## src/rtl/sap1_pkg.sv

```systemverilog
// SAP-1 shared constants: opcodes, control-word bit positions, idle word and
// one-hot ring states used by the controller-sequencer.
package sap1_pkg;

    localparam logic [3:0] OP_LDA = 4'b0000;
    localparam logic [3:0] OP_ADD = 4'b0001;
    localparam logic [3:0] OP_SUB = 4'b0010;
    localparam logic [3:0] OP_OUT = 4'b1110;
    localparam logic [3:0] OP_HLT = 4'b1111;

    // Control-word bit order, MSB first: C_P E_P L_M_bar CE_bar L_I_bar E_I_bar
    // L_A_bar E_A S_U E_U L_B_bar L_O_bar.
    localparam int CW_C_P     = 11;
    localparam int CW_E_P     = 10;
    localparam int CW_L_M_BAR = 9;
    localparam int CW_CE_BAR  = 8;
    localparam int CW_L_I_BAR = 7;
    localparam int CW_E_I_BAR = 6;
    localparam int CW_L_A_BAR = 5;
    localparam int CW_E_A     = 4;
    localparam int CW_S_U     = 3;
    localparam int CW_E_U     = 2;
    localparam int CW_L_B_BAR = 1;
    localparam int CW_L_O_BAR = 0;

    localparam logic [11:0] IDLE_CW = 12'b0011_1110_0011;

    localparam logic [5:0] T1 = 6'b000001;
    localparam logic [5:0] T2 = 6'b000010;
    localparam logic [5:0] T3 = 6'b000100;
    localparam logic [5:0] T4 = 6'b001000;
    localparam logic [5:0] T5 = 6'b010000;
    localparam logic [5:0] T6 = 6'b100000;

endpackage

```

## src/rtl/controller_sequencer_if.sv

```systemverilog
// Opcode in, control word / ring state / halt status out, between the
// controller-sequencer (master) and the SAP-1 datapath (slave).
interface controller_sequencer_if;

    logic [3:0] opcode;
    logic       C_P, E_P, L_M_bar, CE_bar, L_I_bar, E_I_bar;
    logic       L_A_bar, E_A, S_U, E_U, L_B_bar, L_O_bar;
    logic [5:0] T_state;
    logic       HLT_bar;

    modport master (
        input  opcode,
        output C_P, E_P, L_M_bar, CE_bar, L_I_bar, E_I_bar,
        output L_A_bar, E_A, S_U, E_U, L_B_bar, L_O_bar,
        output T_state, HLT_bar
    );

    modport slave (
        output opcode,
        input  C_P, E_P, L_M_bar, CE_bar, L_I_bar, E_I_bar,
        input  L_A_bar, E_A, S_U, E_U, L_B_bar, L_O_bar,
        input  T_state, HLT_bar
    );

endinterface

```

## src/rtl/ring_counter_6.sv

```systemverilog
// Six-state one-hot ring, advancing on the falling clock edge; clear forces T1
// and hold freezes the current state.
module ring_counter_6
    import sap1_pkg::*;
(
    input  logic       clk,
    input  logic       clr_n,
    input  logic       hold,
    output logic [5:0] t_state
);

    always_ff @(negedge clk or negedge clr_n) begin
        if (!clr_n)
            t_state <= T1;
        else if (!hold)
            t_state <= {t_state[4:0], t_state[5]};
    end

endmodule

```

## src/rtl/controller_sequencer.sv

```systemverilog
// SAP-1 controller-sequencer: ring counter plus combinational instruction
// decode producing the 12-bit control word for fetch and execute.
module controller_sequencer
    import sap1_pkg::*;
(
    input  logic                  CLK,
    input  logic                  CLR_bar,
    controller_sequencer_if.master bus
);

    logic [5:0]  t_state;
    logic        halted;
    logic [11:0] cw;

    ring_counter_6 u_ring (
        .clk     (CLK),
        .clr_n   (CLR_bar),
        .hold    (halted),
        .t_state (t_state)
    );

    // Sets on the same falling edge that enters T4, so the ring freezes there.
    always_ff @(negedge CLK or negedge CLR_bar) begin
        if (!CLR_bar)
            halted <= 1'b0;
        else if (t_state == T3 && bus.opcode == OP_HLT)
            halted <= 1'b1;
    end

    always_comb begin
        cw = IDLE_CW;
        if (CLR_bar && !halted) begin
            case (t_state)
                T1: begin
                    cw[CW_E_P]     = 1'b1;
                    cw[CW_L_M_BAR] = 1'b0;
                end
                T2: cw[CW_C_P] = 1'b1;
                T3: begin
                    cw[CW_CE_BAR]  = 1'b0;
                    cw[CW_L_I_BAR] = 1'b0;
                end
                T4: begin
                    case (bus.opcode)
                        OP_LDA, OP_ADD, OP_SUB: begin
                            cw[CW_E_I_BAR] = 1'b0;
                            cw[CW_L_M_BAR] = 1'b0;
                        end
                        OP_OUT: begin
                            cw[CW_E_A]     = 1'b1;
                            cw[CW_L_O_BAR] = 1'b0;
                        end
                        default: ;
                    endcase
                end
                T5: begin
                    case (bus.opcode)
                        OP_LDA: begin
                            cw[CW_CE_BAR]  = 1'b0;
                            cw[CW_L_A_BAR] = 1'b0;
                        end
                        OP_ADD, OP_SUB: begin
                            cw[CW_CE_BAR]  = 1'b0;
                            cw[CW_L_B_BAR] = 1'b0;
                        end
                        default: ;
                    endcase
                end
                T6: begin
                    if (bus.opcode == OP_ADD || bus.opcode == OP_SUB) begin
                        cw[CW_E_U]     = 1'b1;
                        cw[CW_S_U]     = (bus.opcode == OP_SUB);
                        cw[CW_L_A_BAR] = 1'b0;
                    end
                end
                default: ;
            endcase
        end
    end

    assign bus.C_P     = cw[CW_C_P];
    assign bus.E_P     = cw[CW_E_P];
    assign bus.L_M_bar = cw[CW_L_M_BAR];
    assign bus.CE_bar  = cw[CW_CE_BAR];
    assign bus.L_I_bar = cw[CW_L_I_BAR];
    assign bus.E_I_bar = cw[CW_E_I_BAR];
    assign bus.L_A_bar = cw[CW_L_A_BAR];
    assign bus.E_A     = cw[CW_E_A];
    assign bus.S_U     = cw[CW_S_U];
    assign bus.E_U     = cw[CW_E_U];
    assign bus.L_B_bar = cw[CW_L_B_BAR];
    assign bus.L_O_bar = cw[CW_L_O_BAR];
    assign bus.T_state = t_state;
    assign bus.HLT_bar = ~halted;

endmodule

```

## src/flat_wrapper.sv

```systemverilog
// flat-port wrapper written by rule: the top's interface ports become plain ports
module controller_sequencer_flat import sap1_pkg::*;
  (CLK, CLR_bar, bus_opcode, bus_C_P, bus_E_P, bus_L_M_bar, bus_CE_bar, bus_L_I_bar, bus_E_I_bar, bus_L_A_bar, bus_E_A, bus_S_U, bus_E_U, bus_L_B_bar, bus_L_O_bar, bus_T_state, bus_HLT_bar);
  controller_sequencer_if bus_i ();
  input  logic CLK;
  input  logic CLR_bar;
  input wire logic [$bits(bus_i.opcode)-1:0] bus_opcode;
  output wire logic [$bits(bus_i.C_P)-1:0] bus_C_P;
  output wire logic [$bits(bus_i.E_P)-1:0] bus_E_P;
  output wire logic [$bits(bus_i.L_M_bar)-1:0] bus_L_M_bar;
  output wire logic [$bits(bus_i.CE_bar)-1:0] bus_CE_bar;
  output wire logic [$bits(bus_i.L_I_bar)-1:0] bus_L_I_bar;
  output wire logic [$bits(bus_i.E_I_bar)-1:0] bus_E_I_bar;
  output wire logic [$bits(bus_i.L_A_bar)-1:0] bus_L_A_bar;
  output wire logic [$bits(bus_i.E_A)-1:0] bus_E_A;
  output wire logic [$bits(bus_i.S_U)-1:0] bus_S_U;
  output wire logic [$bits(bus_i.E_U)-1:0] bus_E_U;
  output wire logic [$bits(bus_i.L_B_bar)-1:0] bus_L_B_bar;
  output wire logic [$bits(bus_i.L_O_bar)-1:0] bus_L_O_bar;
  output wire logic [$bits(bus_i.T_state)-1:0] bus_T_state;
  output wire logic [$bits(bus_i.HLT_bar)-1:0] bus_HLT_bar;
  assign bus_i.opcode = bus_opcode;
  assign bus_C_P = bus_i.C_P;
  assign bus_E_P = bus_i.E_P;
  assign bus_L_M_bar = bus_i.L_M_bar;
  assign bus_CE_bar = bus_i.CE_bar;
  assign bus_L_I_bar = bus_i.L_I_bar;
  assign bus_E_I_bar = bus_i.E_I_bar;
  assign bus_L_A_bar = bus_i.L_A_bar;
  assign bus_E_A = bus_i.E_A;
  assign bus_S_U = bus_i.S_U;
  assign bus_E_U = bus_i.E_U;
  assign bus_L_B_bar = bus_i.L_B_bar;
  assign bus_L_O_bar = bus_i.L_O_bar;
  assign bus_T_state = bus_i.T_state;
  assign bus_HLT_bar = bus_i.HLT_bar;
  controller_sequencer u_core (.CLK(CLK), .CLR_bar(CLR_bar), .bus(bus_i));
endmodule
```

## config.mk

```make
export PLATFORM = ihp-sg13g2
export DESIGN_NAME = controller_sequencer_flat
export DESIGN_NICKNAME = d
export VERILOG_FILES = /design/src/rtl/sap1_pkg.sv /design/src/rtl/controller_sequencer_if.sv /design/src/rtl/ring_counter_6.sv /design/src/rtl/controller_sequencer.sv /design/src/flat_wrapper.sv
export SDC_FILE = /design/constraint.sdc
export NUM_CORES = 1
export LEC_CHECK = 0
export ABC_AREA = 1
export BUFFER_PORTS_ARGS = -buffer_cell sg13g2_buf_2
export CAP_MARGIN = 20
export CORE_AREA = 18 18 81 84
export DETAILED_ROUTE_END_ITERATION = 8
export DIE_AREA = 0 0 99 102
export PLACE_DENSITY = 0.51
export SETUP_SLACK_MARGIN = 0.15
export SYNTH_ARGS = -nofsm -noshare
export SYNTH_HDL_FRONTEND = slang
export SYNTH_SLANG_ARGS = --single-unit
```

## constraint.sdc

```tcl
create_clock -name CLK -period 1 [get_ports CLK]
set_input_delay 0.2 -clock CLK [delete_from_list [all_inputs] [get_ports CLK]]
set_output_delay 0.2 -clock CLK [all_outputs]
set_load 0.05 [all_outputs]
```

# After elaboration in Yosys (flattened, before gate mapping)
# Index checks and enable logic that the tools add are counted.
[word_totals] mem_bits_ro=0 word_cells=39 inputBits=6 out_inout_bits=19 latch_bits=0 ram_bits=0 register_bits=7 n_memories=0
[classes] n_div=0 eq_ne=10 magnitude_cmp=0 n_mul=0 bitwise_logic=1 muxes=19 n_reduce_logical=7 shift=0 add_sub_neg=0
[ops] op="$mux 1" count=13
[ops] op="$mux 12" count=1
[ops] op="$eq 4x4->1 const B" count=2
[ops] op="$eq 6x1->1 const B" count=1
[ops] op="$eq 6x2->1 const B" count=1
[ops] op="$eq 6x3->1 const B" count=1
[ops] op="$eq 6x4->1 const B" count=1
[ops] op="$eq 6x5->1 const B" count=1
[ops] op="$eq 6x6->1 const B" count=1
[ops] op="$pmux 1 s2" count=3
[ops] op="$eq 4x1->1 const B" count=1
[ops] op="$eq 4x2->1 const B" count=1
[ops] op="$logic_not 4->1" count=1
[ops] op="$mux 2" count=2
[ops] op="$reduce_or 3->1" count=1
[ops] op="$logic_and 1x1->1" count=2
[ops] op="$reduce_or 2->1" count=1
[ops] op="$logic_not 1->1" count=1
[ops] op="$logic_or 1x1->1" count=1
[ops] op="$not 1->1" count=1

# Longest topological paths before layout
# Gate-level depths: netlist of run 1.
[depth] depth_word=5 mapped_depth=6 ltp_nobuf=6

# Cells and area by module
# Synthesis of run 1 repeated with hierarchy kept, for this count alone.
[unflattened] hier_cells=85 hier_area_um2=1010.6
[by_module_without_submodules] mod="controller_sequencer" cells_each=57 seq_area_each_um2=49.0 instances=1 area_per_inst_um2=508.0
[by_module_without_submodules] mod="ring_counter_6" cells_each=28 seq_area_each_um2=293.9 instances=1 area_per_inst_um2=502.6

==> reports/metrics.cfg, run 1 <==
[detailed_routing]
ant_nets=0
drt-pass1-iter-count=4
num_vias=780
drt_iter0_drc=64
wire_per_inst_um=18.4
routed_wl_um=3070
vias_per_cell=4.67
drc=0

[synth]
netlist.area_leader.share_pct=35.9
synth_flop_cell=dfrbpq_1
yosys_warnings=1
synth_cell_types=17
synthTopCellsByArea=dfrbpq_1 (36%), nand2_1 (14%), nor2_1 (9.9%)
synth_area_per_cell_um2=11.6
netlist_top_cells_count=nand2_1 (18), nor2_1 (13), inv_1 (10)
ys_seq_elements=7
syn-num-nets=88
synth_top_cell_by_area=dfrbpq_1
netlist_instances=82
syn-cell-area_um2=954
synth_most_common_cell=nand2_1
synth_seq_area_share_pct=35.9

[clocking]
cts_buffers=3
clock_sinks=7
clk_pin_slew_ps=30
cts_tree=done
clk_latency_ps=190
htree_num_levels=1
root_buffer=buf_2
hold_buffers=0
clk_path_buf_depth=2

[floorplan]
tap_cells=0
fp.dieW_um=99
start_util_pct=23.8
core_um2=4010
std_cell_rows=17
dieArea_um2=10100
die_h_um=102
pin_count=25

[sta]
timing.hold.ws_ps=383
tns_ps=-10130
skew_ps=10.8
setup_ws_ps=-722
slew_violations=0
drv_fanout=0
rsz0062_at_grt=yes
slew_headroom_pct=93.0
final_hold_viol_count=0
tightest_slew_ps=175
finalSetupViolCount=19

[final_layout]
finalInstanceArea_um2=2260
drive_gt1_share_pct=44.9
nNetsFinal=174
fillerInstances=233
diodes=0
finalNonFillerCells=167
syn2layout_area_growth_pct=136

[setup_path]
critPathLaunchType=register
worstPathMaxFanout=4
endpoint_kind=output pin
critPathKind=register to output pin
required_ps=800
arrival_ps=1520

[hold_path]
min_path_type=register to register

[global_routing]
gr-total-overflow=0
grt_pass1_wl_um=4730
grt_pass1_vias=762
antenna_found_initial=0
grt_use_total_pct=4.36
grt_start_max_net_pins=9

[outcome]
violations=negative setup slack
status=complete, but fails checks

[place]
place_area_um2=1550
hpwl_um=2180
port_buffers=24
place.gp.congestion=0.451
place_inst=146

[job]
maxCapViolations=0

[power]
power_density_nw_per_um2=274
p_leak_nw=134
ir_worst_vdd_mv=4.22

-- layer usage --
layer,track usage [%],wire [µm],vias to the layer above
Metal1,-,-,434
Metal2,12.1,1890,322
Metal3,5.98,1080,24
Metal4,0,106,0
Metal5,0,0,-
-- stage by stage --
| stage | power, mW | utilization, % | setup WS [ps] |
|---|---|---|---|
| global route | 0.658 | 56.2 | -788 |
| detailed placement | 0.445 | 38.6 | -527 |
| finish | 0.618 | 56.2 | -722 |
| floorplan | 0.420 | - | -843 |
| global placement | 0.445 | 38.6 | -480 |
| CTS | 0.615 | 51.7 | -692 |
-- logic make-up after synthesis --
group | count (synthesis) | share of synthesized area (%)
flip-flops | 7 | 35.9
buffers and inverters | 15 | 10.3
AND/OR/NAND/NOR | 53 | 47.1
AO/OA/AOI/OAI | 7 | 6.65
-- final timing paths --
kind,start,endpoint,slack [ps],cells past startpoint
max,u_core.u_ring.t_state[4],bus_L_O_bar,-720,7
min,u_core.u_ring.t_state[0],u_core.u_ring.t_state[1],380,2
max reg2reg,u_core.u_ring.t_state[4],u_core.halted,120,8
min reg2reg,u_core.u_ring.t_state[0],u_core.u_ring.t_state[1],380,2
max in group asynchronous,CLR_bar,u_core.u_ring.t_state[3],200,2
min in group asynchronous,CLR_bar,u_core.u_ring.t_state[1],770,2
-- worst max-delay path: stages (launching register included) --
cell and delay, ps:
dfrbpq_2 200, nor2_2 80, inv_2 50, nor2_2 100, nand2_2 80, nor3_2 170
inv_4 60, buf_16 80
-- where the power goes --
part	switching (mW)	internal, mW
sequential	0	0.375
combinational	0.0178	0.0302
clock	0.111	0.0842
total	0.129	0.489
-- repair_timing --
action | CTS | global route
pin swaps | 7 | 9
resized for setup | 52 | 13
setup buffers | 3 | 8
setup endpoints to repair | 20 | 22
-- final cells by class --
type                            count  area, µm²  area share [%]
Timing Repair Buffer               76       1150            50.8
Multi-Input combinational cell     60        577            25.6
Sequential cell                     7        356            15.8
Inverter                           13        105            4.67
Clock inverter                      8       43.5            1.93
Clock buffer                        3       27.2            1.21
-- state kept, by name, indices dropped and copies added (netlist names) --
name / flops
u_core.u_ring.t_state: 6
u_core.halted: 1
-- cell usage in the layout (no fill, tap or decap), types with 4 or more instances in the layout --
master,count
buf_1,40
buf_8,15
nor3_2,4
nand2_1,14
nor2_2,10
dfrbpq_2,7
buf_16,8
nand3_1,8
inv_1,14
nand2_2,7
nor2_1,7
buf_4,4
buf_2,12
o21ai_1,6
No activity file was read; power rests on OpenSTA's default activity.
==> run 2, diff against run 1 <==
BUFFER_PORTS_ARGS = -buffer_cell sg13g2_buf_4   (was -buffer_cell sg13g2_buf_2)
==> run 2 against run 1 <==
Against the previous run:
- the flow still finishes with violations (negative setup slack)
- count of clock-buffer cells in the layout stayed put
- cell area grew 13%
- sequential power is essentially flat
- first-iteration DRC count is 3.1% higher
- global-route usage rose by 0.40 points
- routed wire length grew 16%
- total power decreased by 2.7%
- clock skew is 3.8 ps lower
- hold slack improved by 9.5 ps
- die area unchanged
- critical path depth unchanged
- register-to-register slack worse by 810 ps
==> reports/metrics.cfg, run 2 (synthesized netlist as in run 1, its figures left out) <==
[final_layout]
diodes=0  ; unchanged
drive_gt1_share_pct=47.5  ; was 44.9%
seqCellArea_um2=356  ; unchanged
max_flop_register=u_core.u_ring.t_state  ; unchanged
fin_util_pct=63.4  ; was 56.2%
fillerInstances=204  ; was 233
nNetsFinal=205  ; was 174
multi_input_area_um2=602  ; was 577 µm²
most-common-layout-cells=buf_1 (60), buf_8 (22), buf_2 (15), nor2_2 (14), inv_1 (13)  ; was buf_1 (40), buf_8 (15), inv_1 (14), nand2_1 (14), buf_2 (12)
layout_commonest_cell=buf_1  ; unchanged
largest_reg_flops=6  ; unchanged
syn2layout_area_growth_pct=166  ; was 136%
largest_registers=u_core.u_ring.t_state: 6 flops, u_core.halted: 1 flops  ; unchanged

[floorplan]
start_util_pct=23.8  ; unchanged
tap_cells=0  ; unchanged
core_um2=4010  ; unchanged
dieArea_um2=10100  ; unchanged
die_h_um=102  ; unchanged
std_cell_rows=17  ; unchanged
fp.dieW_um=99  ; unchanged
pin_count=25  ; unchanged

[detailed_routing]
ant_nets=0  ; unchanged
wire_per_inst_um=18.0  ; was 18.4 µm
routed_wl_um=3570  ; was 3070 µm
vias_per_cell=4.53  ; was 4.67
drt_iter0_drc=66  ; was 64
drt-pass1-iter-count=4  ; unchanged
num_vias=897  ; was 780
drc=0  ; unchanged

[place]
port_buffers=24  ; unchanged
dp_slack_ps=-495  ; was -527 ps
place.gp.congestion=0.452  ; was 0.451
hpwl_um=2310  ; was 2180 µm

[global_routing]
grt_start_max_net_pins=9  ; unchanged
antenna_found_initial=0  ; unchanged
grt_pass1_wl_um=5280  ; was 4730 µm
gr-total-overflow=0  ; unchanged
grt_pass1_vias=848  ; was 762
grt_use_total_pct=4.76  ; was 4.36%

[sta]
timing.hold.ws_ps=393  ; was 383 ps
finalSetupViolCount=20  ; was 19
slew_violations=0  ; unchanged
slew_headroom_pct=92.8  ; was 93.0%
setup_ws_ps=-746  ; was -722 ps
skew_ps=6.99  ; was 10.8 ps
final_hold_viol_count=0  ; unchanged
drv_fanout=0  ; unchanged
rsz0062_at_grt=yes  ; unchanged
tightest_slew_ps=180  ; was 175 ps

[outcome]
violations=negative setup slack  ; unchanged
status=complete, but fails checks  ; unchanged

[power]
power_density_nw_per_um2=236  ; was 274 nW/µm²
ir_worst_vdd_mv=5.13  ; was 4.22 mV
p_leak_nw=123  ; was 134 nW
total_power_mw=0.601  ; was 0.618 mW

[setup_path]
arrival_ps=1550  ; was 1520 ps
worstPathMaxFanout=3  ; was 4
critPathLaunchType=register  ; unchanged
critPathKind=register to output pin  ; unchanged
endpoint_kind=output pin  ; unchanged
required_ps=800  ; about the same

[clocking]
cts_tree=done  ; unchanged
clk_pin_slew_ps=30  ; about the same
clk_path_buf_depth=2  ; unchanged
hold_buffers=0  ; unchanged
clock_sinks=7  ; unchanged
clk_latency_ps=190  ; about the same
htree_num_levels=1  ; unchanged
cts_buffers=3  ; unchanged
root_buffer=buf_2  ; unchanged

[job]
maxCapViolations=0  ; unchanged

[hold_path]
min_path_type=register to register  ; unchanged

run 2: changes by cell type in the layout (fill, tap and decap cells not counted), sizes merged:
cell  previous run  this run
buf             79       110
run 2: metal layers:
layer	up-vias	wire length (µm)	GRT usage, %
Metal1	497	-	-
Metal2	384	2290	13.4
Metal3	16	1220	6.35
Metal4	0	57	0
Metal5	-	0	0
run 2: stage by stage:
stage | area (µm²) | setup TNS [ps] | cells
floorplan | 1030 | -7230 | 82
finish | 2540 | -11730 | 198
detailed placement | 1720 | -6310 | 151
global placement | 1720 | -6240 | 151
CTS | 2290 | -10540 | 186
global route | 2540 | -13070 | 198
run 2: final cells by class:
class / count / area share, %
inverter: 13 / 4.21
timing repair buffer: 107 / 55.3
multi-input combinational: 60 / 23.7
clock buffer: 3 / 1.07
clock inverter: 8 / 1.71
sequential: 7 / 14.0
run 2: worst max-delay path: stages, from the launching register on:
cell and delay [ps]:
dfrbpq_2 190, nor2_2 80, inv_2 50, nor2_2 70
buf_2 100, nand2_2 60, nor3_2 180, buf_8 140
run 2: worst paths after layout:
path	start	end	slack, ps	depth (start not counted)
max in group asynchronous	CLR_bar	u_core.u_ring.t_state[1]	200	2
max	u_core.u_ring.t_state[4]	bus_E_A	-750	7
min in group asynchronous	CLR_bar	u_core.halted	770	2
max reg2reg	u_core.u_ring.t_state[4]	u_core.halted	-690	22
min	u_core.u_ring.t_state[3]	u_core.u_ring.t_state[4]	390	3
min reg2reg	u_core.u_ring.t_state[3]	u_core.u_ring.t_state[4]	390	3
run 2: report_power, final:
part,switching (mW),internal (mW)
registers,0,0.375
clock network,0.102,0.0840
logic,0.0176,0.0221
total,0.120,0.481
run 2: what timing repair did:
| action | 4_1_cts | 5_1_grt |
|---|---|---|
| setup buffers | 25 | 12 |
| setup endpoints to repair | 20 | 22 |
| pin swaps | 10 | 10 |
| resized for setup | 40 | 22 |
==> run 3, diff against run 2 <==
CORE_AREA = 17 17 80 83   (was 18 18 81 84)
DIE_AREA = 0 0 97 100   (was 0 0 99 102)
==> run 3 against run 2 <==
Against the previous run:
- the run still ends with negative setup slack unresolved
- via count is 13% lower
- sequential cell count unchanged
- clock power is 2% lower
- cell area down 11%
- critical endpoint is now bus_L_B_bar
- total power grew 1.4%
- first-iteration DRC count is 62% lower
- largest cell class unchanged
==> reports/metrics.cfg, run 3 (synthesized netlist as in run 1, its figures left out) <==
[floorplan]
fp.dieW_um=97  ; was 99 µm
pin_count=25  ; unchanged
start_util_pct=25.3  ; was 23.8%
dieArea_um2=9700  ; was 10100 µm²
tap_cells=0  ; unchanged
core_um2=3770  ; was 4010 µm²
std_cell_rows=16  ; was 17
die_h_um=100  ; was 102 µm

[setup_path]
required_ps=800  ; about the same
critPathKind=register to output pin  ; unchanged
endpoint_kind=output pin  ; unchanged
worstPathMaxFanout=3  ; unchanged
arrival_ps=1470  ; was 1550 ps
critPathLaunchType=register  ; unchanged

[clocking]
htree_num_levels=1  ; unchanged
root_buffer=buf_2  ; unchanged
clock_sinks=7  ; unchanged
clk_latency_ps=180  ; was 190 ps
cts_buffers=3  ; unchanged
cts_tree=done  ; unchanged
clk_path_buf_depth=2  ; unchanged
clk_pin_slew_ps=30  ; about the same

[place]
place_area_um2=1720  ; about the same
dp_slack_ps=-487  ; was -495 ps
port_buffers=24  ; unchanged
place.gp.congestion=0.489  ; was 0.452
hpwl_um=2260  ; was 2310 µm

[global_routing]
antenna_found_initial=0  ; unchanged
gr-total-overflow=0  ; unchanged
grt_start_max_net_pins=9  ; unchanged
grt_use_total_pct=4.25  ; was 4.76%
grt_pass1_wl_um=4490  ; was 5280 µm
grt_pass1_vias=796  ; was 848

[detailed_routing]
wl_metal2_um=1570  ; was 2290 µm
dr_wl_metal4_um=30  ; was 57 µm
num_vias=777  ; was 897
wl_metal3_um=1200  ; was 1220 µm
drc=0  ; unchanged
vias_per_cell=4.60  ; was 4.53
routed_wl_um=2800  ; was 3570 µm
drt_iter0_drc=25  ; was 66
wire_per_inst_um=16.6  ; was 18.0 µm
ant_nets=0  ; unchanged
top_layer_used=Metal4  ; unchanged
drt-pass1-iter-count=4  ; unchanged

[hold_path]
min_path_type=register to register  ; unchanged

[power]
ir_worst_vdd_mv=9.40  ; was 5.13 mV
p_leak_nw=118  ; was 123 nW
power_density_nw_per_um2=268  ; was 236 nW/µm²

[final_layout]
fillerInstances=217  ; was 204
syn2layout_area_growth_pct=138  ; was 166%
seqCellArea_um2=356  ; unchanged
most-common-layout-cells=buf_1 (39), buf_8 (22)  ; was buf_1 (60), buf_8 (22), buf_2 (15), nor2_2 (14), inv_1 (13)
largest_reg_flops=6  ; unchanged
largest_registers=u_core.u_ring.t_state: 6 flops, u_core.halted: 1 flops  ; unchanged
layout_commonest_cell=buf_1  ; unchanged
nNetsFinal=176  ; was 205
multi_input_area_um2=591  ; was 602 µm²
max_flop_register=u_core.u_ring.t_state  ; unchanged
drive_gt1_share_pct=49.1  ; was 47.5%
diodes=0  ; unchanged
finalInstanceArea_um2=2270  ; was 2540 µm²

[sta]
finalSetupViolCount=19  ; was 20
rsz0062_at_grt=yes  ; unchanged
slew_violations=0  ; unchanged
drv_fanout=0  ; unchanged
skew_ps=4.06  ; was 6.99 ps
tns_ps=-9350  ; was -11730 ps
slew_headroom_pct=93.4  ; was 92.8%
tightest_slew_ps=166  ; was 180 ps
final_hold_viol_count=0  ; unchanged
setup_ws_ps=-665  ; was -746 ps

[job]
maxCapViolations=0  ; unchanged

[outcome]
violations=negative setup slack  ; unchanged
status=complete, but fails checks  ; unchanged

==> run 3: cell count changes in the layout (fill, tap and decap cells not counted) <==
cell	before	now
nor2_1	3	4
buf_4	8	2
nor2_2	14	13
buf_1	60	39
buf_2	15	13
nand2_2	10	8
nand2_1	11	13
==> run 3: repair_timing <==
item / 4_1_cts / 5_1_grt
setup endpoints to repair: 20 / 20
pin swaps: 6 / 7
setup buffers: 4 / 4
hold buffers: 0 / 0
cloned: 0 / 0
gates resized for setup: 36 / 16
==> run 3: through the flow <==
step                total power, mW  hold slack, ps  util, %  std cells
floorplan                     0.420             302        -         82
global placement              0.451             370     45.6        151
detailed placement            0.452             372     45.6        151
CTS                           0.614             380     57.5        165
global route                  0.637             402     60.2        169
finish                        0.609             379     60.2        169
==> run 3: cell type report <==
cell class                 count  share of cell area [%]
clock buffer                   3                    1.20
timing repair buffer          78                    50.5
multi-input combinational     60                    26.0
sequential                     7                    15.6
clock inverter                 8                    1.92
inverter                      13                    4.71
==> run 3: where the power goes <==
part / switching (mW) / internal [mW] / total [mW]
sequential: 0 / 0.375 / 0.375
combinational: 0.0185 / 0.0344 / 0.0529
clock: 0.0976 / 0.0839 / 0.182
==> run 3: path summary, 6_finish.rpt <==
| path | start | to | slack (ps) | cells past startpoint |
|---|---|---|---|---|
| max | u_core.halted | bus_L_B_bar | -670 | 7 |
| min | u_core.u_ring.t_state[1] | u_core.u_ring.t_state[2] | 380 | 3 |
| max reg2reg | u_core.u_ring.t_state[4] | u_core.halted | 140 | 8 |
| min reg2reg | u_core.u_ring.t_state[1] | u_core.u_ring.t_state[2] | 380 | 3 |
| max in group asynchronous | CLR_bar | u_core.u_ring.t_state[4] | 200 | 2 |
| min in group asynchronous | CLR_bar | u_core.u_ring.t_state[3] | 770 | 2 |
==> run 3: routing by layer <==
metal | track usage [%] | vias to the layer above
Metal5 | 0 | -
Metal4 | 0 | 0
Metal3 | 6.84 | 8
Metal2 | 10.7 | 329
Metal1 | - | 440
==> run 3: worst max-delay path: stages, from the launching register on <==
cell      delay [ps]
dfrbpq_2         200
inv_8             30
nand2_2           70
buf_2            100
nor2_2            60
buf_1             80
nand3_1          120
buf_8            120
